### src/rtl/memShare_config_pkg.sv
// Shared constants and types for the memShare scheduling monitor.
// Optional hit counters are enabled with the MEMSHARE_MON_CNT_EN macro.
package memShare_config_pkg;

  localparam int MEMSHARE_DRC1    = 0;
  localparam int MEMSHARE_DRC2    = 1;
  localparam int MEMSHARE_DRC3    = 2;
  localparam int MEMSHARE_DRC_NUM = 3;

  localparam int DEFAULT_PIPE_PERIOD = 4;
  localparam int DEFAULT_RUN_LEN     = 3;

  typedef logic [MEMSHARE_DRC_NUM-1:0] drc_flags_t;

endpackage

### src/rtl/memShare_ch_tracker.sv
// One channel of the memShare monitor: two-sequence history, rule flags and,
// when MEMSHARE_MON_CNT_EN is defined, saturating per-rule hit counters.
module memShare_ch_tracker
  import memShare_config_pkg::*;
#(
  parameter int RUN_LEN = DEFAULT_RUN_LEN,
  parameter int CNT_W   = 16
) (
  input  logic                                    sys_clk,
  input  logic                                    rst,
  input  logic                                    en,
  input  logic                                    is_gtr,
  input  logic                                    phase_last,
  input  logic                                    clr_cnt,
  output drc_flags_t                              drc,
  output logic [MEMSHARE_DRC_NUM-1:0][CNT_W-1:0]  cnt,
  output logic                                    cnt_sat
);

  logic [RUN_LEN:0] rd;
  logic             drc1;
  logic             drc2;
  logic             drc3;

  always_ff @(posedge sys_clk) begin
    if (rst) begin
      rd <= '0;
    end else if (en) begin
      rd <= {rd[RUN_LEN-1:0], is_gtr};
    end
  end

  // Flags depend on registers only, so they hold by themselves during a stall.
  always_comb begin
    drc2 = &rd[RUN_LEN-1:0];
    drc3 = drc2 & ~rd[RUN_LEN] & phase_last;
    drc1 = rd[0] & ~drc2 & ~drc3;
    drc  = '0;
    drc[MEMSHARE_DRC1] = drc1;
    drc[MEMSHARE_DRC2] = drc2;
    drc[MEMSHARE_DRC3] = drc3;
  end

`ifdef MEMSHARE_MON_CNT_EN
  localparam logic [CNT_W-1:0] CNT_NEAR = {{(CNT_W-1){1'b1}}, 1'b0};

  always_ff @(posedge sys_clk) begin
    if (rst || clr_cnt) begin
      cnt     <= '0;
      cnt_sat <= 1'b0;
    end else if (en) begin
      for (int r = 0; r < MEMSHARE_DRC_NUM; r++) begin
        if (drc[r] && (cnt[r] != '1)) begin
          cnt[r] <= cnt[r] + 1'b1;
          if (cnt[r] == CNT_NEAR) begin
            cnt_sat <= 1'b1;
          end
        end
      end
    end
  end
`else
  logic unused_clr_cnt;

  assign unused_clr_cnt = clr_cnt;
  assign cnt            = '0;
  assign cnt_sat        = 1'b0;
`endif

endmodule

### src/rtl/memshare_monitor_mch.sv
// Multi-channel memShare scheduling monitor: shared phase counter plus one
// tracker per channel. Hit counters exist only with MEMSHARE_MON_CNT_EN.
module memshare_monitor_mch
  import memShare_config_pkg::*;
#(
  parameter int CH_NUM      = 2,
  parameter int PIPE_PERIOD = DEFAULT_PIPE_PERIOD,
  parameter int RUN_LEN     = DEFAULT_RUN_LEN,
  parameter int CNT_W       = 16
) (
  input  logic                                               sys_clk,
  input  logic                                               rst,
  input  logic                                               en_i,
  input  logic [CH_NUM-1:0]                                  isGtr_i,
  input  logic                                               clr_cnt_i,
  output drc_flags_t [CH_NUM-1:0]                            is_drc_o,
  output logic [CH_NUM-1:0]                                  pipeCycle_begin_o,
  output logic [$clog2(PIPE_PERIOD)-1:0]                     phase_o,
  output logic [CH_NUM-1:0][MEMSHARE_DRC_NUM-1:0][CNT_W-1:0] drc_cnt_o,
  output logic [CH_NUM-1:0]                                  drc_cnt_sat_o
);

  localparam int               PHASE_W    = $clog2(PIPE_PERIOD);
  localparam logic [PHASE_W-1:0] PHASE_LAST = PHASE_W'(PIPE_PERIOD - 1);

  logic phase_last;

  always_ff @(posedge sys_clk) begin
    if (rst) begin
      phase_o <= '0;
    end else if (en_i) begin
      if (phase_o == PHASE_LAST) begin
        phase_o <= '0;
      end else begin
        phase_o <= phase_o + 1'b1;
      end
    end
  end

  assign phase_last = (phase_o == PHASE_LAST);

  for (genvar c = 0; c < CH_NUM; c++) begin : g_ch
    memShare_ch_tracker #(
      .RUN_LEN (RUN_LEN),
      .CNT_W   (CNT_W)
    ) u_tracker (
      .sys_clk    (sys_clk),
      .rst        (rst),
      .en         (en_i),
      .is_gtr     (isGtr_i[c]),
      .phase_last (phase_last),
      .clr_cnt    (clr_cnt_i),
      .drc        (is_drc_o[c]),
      .cnt        (drc_cnt_o[c]),
      .cnt_sat    (drc_cnt_sat_o[c])
    );

    assign pipeCycle_begin_o[c] = is_drc_o[c][MEMSHARE_DRC3];
  end

endmodule

### config.mk
export PLATFORM = ihp-sg13g2
export DESIGN_NAME = memshare_monitor_mch
export DESIGN_NICKNAME = d
export VERILOG_FILES = /design/src/rtl/memShare_config_pkg.sv /design/src/rtl/memShare_ch_tracker.sv /design/src/rtl/memshare_monitor_mch.sv
export SDC_FILE = /design/constraint.sdc
export NUM_CORES = 1
export LEC_CHECK = 0
export BUFFER_PORTS_ARGS = -buffer_cell sg13g2_buf_2
export CORE_MARGIN = 22
export CORE_UTILIZATION = 26
export CTS_CLUSTER_SIZE = 6
export DETAILED_ROUTE_END_ITERATION = 10
export MAX_ROUTING_LAYER = Metal4
export PLACE_DENSITY = 0.62
export SYNTH_ARGS = -nofsm -noshare
export SYNTH_HDL_FRONTEND = slang
export SYNTH_SLANG_ARGS = --single-unit
### constraint.sdc
create_clock -name sys_clk -period 0.9 [get_ports sys_clk]
set_clock_uncertainty 0.15 [all_clocks]
set_input_delay 0.045 -clock sys_clk [delete_from_list [all_inputs] [get_ports sys_clk]]
set_output_delay 0.045 -clock sys_clk [all_outputs]
set_load 0.005 [all_outputs]
==> qor.txt, run 1 <==
Status: finished with violations
Failing checks: negative setup slack
Warnings, synthesis: 1
H-tree levels: 1
Max FO, Critical Path: 4
Final hold slack: 0.0158 ns
Worst Path Arrival: 0.73 ns
Fill cells: 452
Die width: 126 µm
Leak: 281 nW
Yosys top cell area share: 44.5%
Synth area leaders: buf_1 (44%), dfrbpq_1 (28%), buf_16 (5.2%)
Final Hold Fails: 0
Core ar.: 6440 µm²
DR vias: 570
Metal4 wire len: 9 µm
Post-Place Cells: 176
Mux share of post-synthesis cell area: 1.05%
Slew HR: 92.9%
First-pass GRT wire length: 5690 µm
Worst Setup Start Kind: flip-flop
Worst-path clk slew: 0.04 ns
WP data required: 0.70 ns
Simple-gate share of the synthesized area: 11.9%
CTS sink cnt: 10
DR WL/cell: 23.1 µm
CTS tree: built
Final setup margin: -0.0249 ns
Post-route ant nets: 0
Final worst-path cycle share: 103%
Yosys reg bits: 10
CP endpoint kind: primary output
Clock buffer depth: 2
Pre-antenna DRT Iters: 3
Latest clock arrival within the worst-skew pair: 0.16 ns
Commonest cells after routing, fill and taps aside: tielo (98), buf_2 (15), tiehi (10)
ANT cells: 0
P&R area growth vs syn: 14.2%
Metal2 WL: 2460 µm
Die Span Y: 126 µm
# IOs: 114
# setup viols final: 2
Max-fanout violation count: 0
Die footprint: 15,800 µm²
Routed vias/inst: 3.02
Initial antenna violation count: 0
Finished Layout Cells: 189
Synth Area per Inst: 10.7 µm²
Num CTS Buffers: 3
Sequential-to-total area share from yosys stat: 28.3%
Most common cell after layout, fill and taps aside: tielo
Routed wl Metal3: 1890 µm
Synth cell types: 17
Total track usage: 4.99%
Grt ovf: 0
Worst slew pin tran: 0.177 ns
Fraction of layout cells with a size suffix above 1: 15.9%
Worst Hold Class: in2reg
Starting Density: 26.9%
Maximum vdd ir drop: 0.00211 V
Row cnt: 21
Clock root buffer: buf_4
Fin. max-slew vios: 0
Tap cells: 0
Pre-CTS setup slack: 0.125 ns
RSZ-0062 raised after global routing: true
Xor and xnor area share after synthesis: 0.839%
Final Routed Wirelength: 4360 µm
GPL Wtd Cong: 0.743
Vias in the first global route: 636
Pwr Total: 0.987 mW
Pwr Density: 500 nW/µm²
Residual DRC: 0
Post-synthesis compound-gate area fraction: 5.56%
First DRT Iteration DRCs: 23
Largest net degree at the start of global routing: 9
Max-Cap Viols: 0
Hpwl dp: 3830 µm
Cell Area, Synth: 1730 µm²
Buffers on Ports: 14
Min Tclk post-route: 0.925 ns
Worst Setup Path Type: reg2out
Post-layout util: 30.7%
Yosys top cell by area: buf_1
# nets final: 197
FMAX: 1080 MHz
Post-Syn Instances: 162
Largest family of logic cells by synthesized area: buffers and inverters
-- what timing repair did --
action | CTS | global route
resized for setup | 8 | 3
pin swaps | 3 | 1
endpoints found under the setup margin | 4 | 5
endpoints found under the hold margin | 4 | 0
hold buffers | 5 | 0
setup buffers | 1 | 4
-- sequential cells by signal (all words and copies together), names as in the netlist --
name	flops
g_ch.u_tracker.rd	8
phase_o	2
-- through the flow --
step | TNS [ns] | cell area, µm²
after floorplan | 0 | 2500
after global placement | 0 | 1780
after detailed placement | 0 | 1780
after CTS | 0 | 1940
after global routing | -0.233 | 1970
final | -0.0497 | 1970
-- layer usage --
layer | up-vias | part of all wire, % | track usage [%]
Metal4 | 0 | 0.21 | 0
Metal3 | 2 | 43 | 5.51
Metal2 | 226 | 56 | 9.29
Metal5 | - | 0 | -
Metal1 | 342 | - | -
-- worst max-delay path: stages, from the launching register on --
cell      delay (ns)
dfrbpq_2        0.20
nand3_1         0.13
nor3_2          0.12
buf_2           0.11
-- power breakdown --
part	total, mW	internal, mW	switching [mW]
combinational	0.141	0.0429	0.0977
sequential	0.636	0.626	0.00986
clock	0.210	0.122	0.0882
total	0.987	0.791	0.196
-- area by class of cell --
type | instances | area [µm²] | area share [%]
Clock buffer | 3 | 43.5 | 2.21
Inverter | 4 | 23.6 | 1.19
Multi-Input combinational cell | 37 | 352 | 17.8
Sequential cell | 10 | 503 | 25.5
Tie cell | 108 | 784 | 39.7
Timing Repair Buffer | 27 | 269 | 13.6
-- final timing paths --
path / to / startpoint / slack (ns) / cells past startpoint
max: pipeCycle_begin_o[0] / g_ch[0].u_tracker.rd[1] / -0.02 / 3
min: phase_o[1] / en_i / 0.02 / 3
max reg2reg: phase_o[1] / phase_o[1] / 0.21 / 2
min reg2reg: g_ch[1].u_tracker.rd[1] / g_ch[1].u_tracker.rd[0] / 0.17 / 2
-- synthesized netlist by cell type --
master,n
buf_1,106
nand3_1,2
nor3_1,2
tiehi,1
nor2_1,2
dfrbpq_1,10
a21oi_2,1
tielo,1
a21oi_1,9
xnor2_1,1
nor2b_1,1
buf_2,1
mux2_1,1
nand2b_1,8
nand2_1,10
buf_16,2
inv_1,4
-- cell families (layout without fill, tap and decap cells) --
logic type      after synthesis  count (layout)
simple gates                 25              25
buf+inv                     113              34
mux                           1               1
xor+xnor                      1               1
other cells                   2             108
compound gates               10              10
flops                        10              10
Power figures use the tool's default switching activity.
==> inputs of run 2 (changes only) <==
Settings changed: CAP_MARGIN set to 5, SETUP_SLACK_MARGIN set to 0.05.
==> run 2 against run 1 <==
Compared with the run above: the run still ends with negative setup slack unresolved; sequential power hardly changed; setup slack better by 0.015 ns; utilization is 0.59 points higher; maximum frequency is 1.6% higher; design area is 1.9% higher.
==> qor.txt, run 2 (same netlist as run 1, synthesis figures left out) <==
Vias in the first global route: 673 (+5.8%)
Post-DP Area: 1780 µm² (unchanged)
Min Tclk post-route: 0.910 ns (-0.0149 ns)
Clock root buffer: buf_4
Latest clock arrival within the worst-skew pair: 0.16 ns (about the same)
Die width: 126 µm (unchanged)
Max-Cap Viols: 0 (unchanged)
Most common cell after layout, fill and taps aside: tielo
First DRT Iteration DRCs: 23 (unchanged)
Clock buffer depth: 2 (unchanged)
Leak: 280 nW (-0.12%)
Max FFs per register: 8 (unchanged)
First-pass GRT wire length: 5970 µm (+4.9%)
Regs by FF count: g_ch.u_tracker.rd: 8 flops, phase_o: 2 flops
RSZ-0062 raised after global routing: true
Setup tns final: -0.0200 ns (+0.0297 ns)
Worst Hold Class: in2reg
Final instance area: 2010 µm² (+1.9%)
Worst Setup Start Kind: flip-flop
WP data required: 0.70 ns (about the same)
Fraction of layout cells with a size suffix above 1: 16.7% (+0.79 points)
Total track usage: 5.23% (+0.24 points)
Worst Setup Path Type: reg2out
Row cnt: 21 (unchanged)
P&R area growth vs syn: 16.4%
Die footprint: 15,800 µm² (unchanged)
Hold Path End: phase_o[1]
CTS tree: built
Post-Place Cells: 176 (unchanged)
RR Startpoint: g_ch[1].u_tracker.rd[0]
Finished Layout Cells: 192 (+1.6%)
# setup viols final: 2 (unchanged)
Worst-path clk slew: 0.04 ns (about the same)
Pre-antenna DRT Iters: 4 (+1)
H-tree levels: 1 (unchanged)
Die Span Y: 126 µm (unchanged)
HP Start: en_i
Num CTS Buffers: 3 (unchanged)
DR vias: 597 (+4.7%)
Buffers on Ports: 14 (unchanged)
Grt ovf: 0 (unchanged)
Tap cells: 0 (unchanged)
# IOs: 114 (unchanged)
Pwr Density: 493 nW/µm² (-1.5%)
CTS sink cnt: 10 (unchanged)
Worst R2R End: g_ch[1].u_tracker.rd[0]
Maximum vdd ir drop: 0.00199 V (-5.7%)
Max-fanout violation count: 0 (unchanged)
Residual DRC: 0 (unchanged)
GPL Wtd Cong: 0.743 (unchanged)
Final setup margin: -0.0100 ns (+0.0149 ns)
Post-route ant nets: 0 (unchanged)
Biggest register: g_ch.u_tracker.rd
Slew HR: 92.9% (about the same)
FMAX: 1100 MHz (+1.6%)
Failing checks: negative setup slack
Starting Density: 26.9% (unchanged)
Worst Reg-to-Reg Cells: 3 (+1)
Final worst-path cycle share: 101% (-1.7 points)
Worst slew pin tran: 0.178 ns (+0.000616 ns)
Routed vias/inst: 3.11 (+3.1%)
Final Hold Fails: 0 (unchanged)
Core ar.: 6440 µm² (unchanged)
CP endpoint kind: primary output
# nets final: 200 (+1.5%)
Max FO, Critical Path: 2 (-2)
Status: finished with violations
Reg-to-reg setup timing slack: 0.20 ns (about the same)
Worst Path Arrival: 0.72 ns (about the same)
Final Routed Wirelength: 4500 µm (+3.3%)
Worst hold path depth: 3 (unchanged)
Hpwl dp: 3830 µm (unchanged)
ANT cells: 0 (unchanged)
Initial antenna violation count: 0 (unchanged)
Commonest cells after routing, fill and taps aside: tielo (98), buf_2 (15), tiehi (10)
Largest net degree at the start of global routing: 9 (unchanged)
Fin. max-slew vios: 0 (unchanged)
DR WL/cell: 23.5 µm (+1.6%)
## run 2: layer usage
| layer | up-vias | global-route usage [%] | wire [µm] |
|---|---|---|---|
| Metal2 | 244 | 9.89 | 2540 |
| Metal5 | - | - | 0 |
| Metal1 | 349 | - | - |
| Metal3 | 4 | 5.66 | 1940 |
| Metal4 | 0 | 0 | 22 |
## run 2: worst max-delay path by stage
stage,from,to,cells after the start
floorplan,g_ch[0].u_tracker.rd[2],is_drc_o[2],3
global route,g_ch[0].u_tracker.rd[0],is_drc_o[2],3
detailed placement,g_ch[0].u_tracker.rd[2],pipeCycle_begin_o[0],3
finish,g_ch[0].u_tracker.rd[1],pipeCycle_begin_o[0],3
CTS,g_ch[1].u_tracker.rd[0],pipeCycle_begin_o[1],3
global placement,g_ch[0].u_tracker.rd[2],is_drc_o[2],3
## run 2: what timing repair did
item | CTS | global route
setup buffers | 8 | 0
cloned | 0 | 0
pin swaps | 4 | 2
hold endpoints to repair | 4 | 0
gates resized for setup | 11 | 4
endpoints found under the setup margin | 4 | 11
hold buffers | 5 | 0
## run 2: where the power goes
part,internal [mW],switching (mW)
clock network,0.122,0.0858
registers,0.627,0.00888
logic,0.0465,0.101
total,0.795,0.196
## run 2: worst max-delay path, cell delays in order, from the launching register on
cell and delay (ns):
dfrbpq_2 0.19, nand3_1 0.13, nor3_2 0.12, buf_2 0.11
## run 2: area by class of cell
| class | instances | area, µm² |
|---|---|---|
| tie cells | 108 | 784 |
| flip-flops and latches | 10 | 504 |
| clock buffers | 3 | 43.5 |
| multi-input cells | 37 | 352 |
| inverters | 4 | 23.6 |
| repair buffers | 30 | 305 |
| fillers | 445 | 4430 |
## run 2: metrics by stage
stage | setup WS (ns) | power [mW] | hold slack (ns) | util, %
2_1_floorplan | 0.204 | 0.810 | 0.00284 | -
3_3_place_gp | 0.127 | 0.733 | 0.0352 | 27.6
3_5_place_dp | 0.125 | 0.734 | 0.0369 | 27.6
4_1_cts | 0.0200 | 0.971 | 0.0174 | 31.0
5_1_grt | -0.0683 | 1.04 | 0.0352 | 31.2
6_report | -0.0100 | 0.991 | 0.0192 | 31.2
==> inputs of run 3 (changes only) <==
Settings changed: CELL_PAD_IN_SITES_DETAIL_PLACEMENT set to 1, CELL_PAD_IN_SITES_GLOBAL_PLACEMENT set to 2, CORE_ASPECT_RATIO set to 1.75, CORE_UTILIZATION 26 to 17, GPL_ROUTABILITY_DRIVEN set to 1, PLACE_DENSITY 0.62 to 0.82.
==> run 3 against run 2 <==
Compared with the run above: the flow still finishes with violations (negative setup slack); routed wire length increased by 9.9%; hold slack lost 0.014 ns; utilization decreased by 11 points; via count is 5.9% higher; die area grew 35%; maximum frequency increased by 0.43%; global-route usage is 1.2 points lower; register-to-register slack got worse by 0.05 ns; highest routed layer is now Metal3.
==> qor.txt, run 3 (same netlist as run 1, synthesis figures left out) <==
Status: finished with violations
Failing checks: negative setup slack
Pre-antenna DRT Iters: 2 (-2)
WP data required: 0.70 ns (about the same)
P&R area growth vs syn: 19.5%
Fill cells: 816 (+83%)
Final setup margin: -0.00613 ns (+0.00392 ns)
Bufs and invs on worst path: 1 (unchanged)
Delay-heaviest family, CP: simple AND/OR/NAND/NOR gates
Final Hold Fails: 0 (unchanged)
P_int: 0.802 mW (+0.91%)
Routed vias/inst: 3.24 (+4.2%)
Setup tns final: -0.00856 ns (+0.0115 ns)
Post-layout util: 20.6% (-11 points)
GPL Wtd Cong: 0.701 (-5.6%)
Final instance area: 2070 µm² (+2.7%)
# nets final: 203 (+1.5%)
Min Tclk post-route: 0.906 ns (-0.00392 ns)
Num CTS Buffers: 3 (unchanged)
H-tree levels: 1 (unchanged)
Clock root buffer: buf_4
# setup viols final: 2 (unchanged)
Core ar.: 10,000 µm² (+56%)
DR vias: 632 (+5.9%)
Starting Density: 17.2% (-9.6 points)
Finished Layout Cells: 195 (+1.6%)
Biggest register: g_ch.u_tracker.rd
Latest clock arrival within the worst-skew pair: 0.17 ns (about the same)
Buffers on Ports: 14 (unchanged)
Leak: 482 nW (+72%)
FMAX: 1100 MHz (+0.43%)
CTS tree: built
Die Span Y: 177 µm (+41%)
Worst Setup Start Kind: flip-flop
Max FO, Critical Path: 2 (unchanged)
Post-DP Area: 1790 µm² (+0.82%)
Fraction of layout cells with a size suffix above 1: 17.4% (+0.77 points)
Delay of the slowest critical-path stage: 0.20 ns (about the same)
Worst-path clk slew: 0.04 ns (about the same)
Final worst-path cycle share: 101% (-0.44 points)
Hpwl dp: 4300 µm (+12%)
Worst Setup Path Type: reg2out
First-pass GRT wire length: 6300 µm (+5.6%)
Combinational share of power: 15.8% (+0.9 points)
Post-Place Cells: 178 (+1.1%)
Row cnt: 35 (+67%)
Worst Hold Class: in2reg
Largest net degree at the start of global routing: 9 (unchanged)
Final Routed Wirelength: 4950 µm (+9.9%)
Slew HR: 95.1% (+2.2 points)
Worst slew pin tran: 0.123 ns (-0.0544 ns)
Switching power: 0.213 mW (+8.9%)
Maximum vdd ir drop: 0.00187 V (-6.0%)
First DRT Iteration DRCs: 12 (-48%)
Max-Cap Viols: 0 (unchanged)
Die footprint: 21,300 µm² (+35%)
Pre-CTS setup slack: 0.0844 ns (-0.0401 ns)
Most common cell after layout, fill and taps aside: tielo
Pwr Density: 492 nW/µm² (-0.19%)
# IOs: 114 (unchanged)
Fin. max-slew vios: 0 (unchanged)
Worst Path Arrival: 0.71 ns (about the same)
CP endpoint kind: primary output
Total track usage: 4.07% (-1.2 points)
Die width: 120 µm (-4.2%)
Tap cells: 0 (unchanged)
Max-fanout violation count: 0 (unchanged)
ANT cells: 0 (unchanged)
Residual DRC: 0 (unchanged)
Commonest cells after routing, fill and taps aside: tielo (98), buf_2 (16), tiehi (10)
Regs by FF count: g_ch.u_tracker.rd: 8 flops, phase_o: 2 flops
Max FFs per register: 8 (unchanged)
Crit path cell chain: nand3_1 > nor3_2 > buf_2
Post-route ant nets: 0 (unchanged)
RSZ-0062 raised after global routing: true
Seq pwr share: 62.2% (-1.9 points)
DR WL/cell: 25.4 µm (+8.2%)
Initial antenna violation count: 0 (unchanged)
Clock buffer depth: 2 (unchanged)
Clk pwr share: 22.0% (+1.0 points)
Vias in the first global route: 753 (+12%)
Grt ovf: 0 (unchanged)
CTS sink cnt: 10 (unchanged)
Sw frac: 21.0% (+1.2 points)
Critical path's slowest cell: dfrbpq_2
-- run 3: timing repair --
item,CTS,global route
hold buffers,6,0
resized for setup,9,8
pin swaps,4,2
setup endpoints to repair,6,8
endpoints found under the hold margin,6,0
setup buffers,7,1
-- run 3: worst paths after layout --
| check | from | end | slack (ns) | depth (start not counted) |
|---|---|---|---|---|
| max | g_ch[0].u_tracker.rd[0] | is_drc_o[2] | -0.006 | 3 |
| min | rst | g_ch[0].u_tracker.rd[3] | 0.005 | 3 |
| max reg2reg | phase_o[0] | phase_o[1] | 0.15 | 3 |
| min reg2reg | g_ch[1].u_tracker.rd[3] | g_ch[1].u_tracker.rd[3] | 0.17 | 2 |
-- run 3: routing by layer --
layer / wire length [µm] / vias up / part of all wire (%) / track usage [%]
Metal1: - / 359 / - / -
Metal2: 2300 / 273 / 46 / 6.17
Metal3: 2650 / 0 / 54 / 5.58
Metal4: 0 / 0 / 0 / 0
Metal5: 0 / - / 0 / -
-- run 3: worst register-to-register path: stages, from the launching register on --
cell and delay [ns]:
dfrbpq_1 0.19, buf_1 0.10, nand2_1 0.07, mux2_1 0.13
-- run 3: through the flow --
stage	total power, mW	hold slack [ns]
after floorplan	0.810	0.00284
after global placement	0.738	0.0693
after detailed placement	0.740	0.0807
after CTS	0.989	0.00116
after global routing	1.07	0.0117
final	1.02	0.00485
-- run 3: final cells by class --
class	instances	area, µm²	share of cell area, %
Clock buffer	3	43.5	2.11
Inverter	4	23.6	1.14
Multi-Input combinational cell	37	357	17.3
Sequential cell	10	503	24.3
Tie cell	108	784	37.9
Timing Repair Buffer	33	356	17.2
-- run 3: power by group through the flow --
stage          Sequential (mW)  Combinational, mW  Clock [mW]
6_report                 0.632              0.161       0.224
5_1_grt                  0.632              0.189       0.251
4_1_cts                  0.630              0.126       0.232
3_5_place_dp             0.635              0.104           0
3_3_place_gp             0.635              0.103           0
2_1_floorplan            0.636              0.174           0
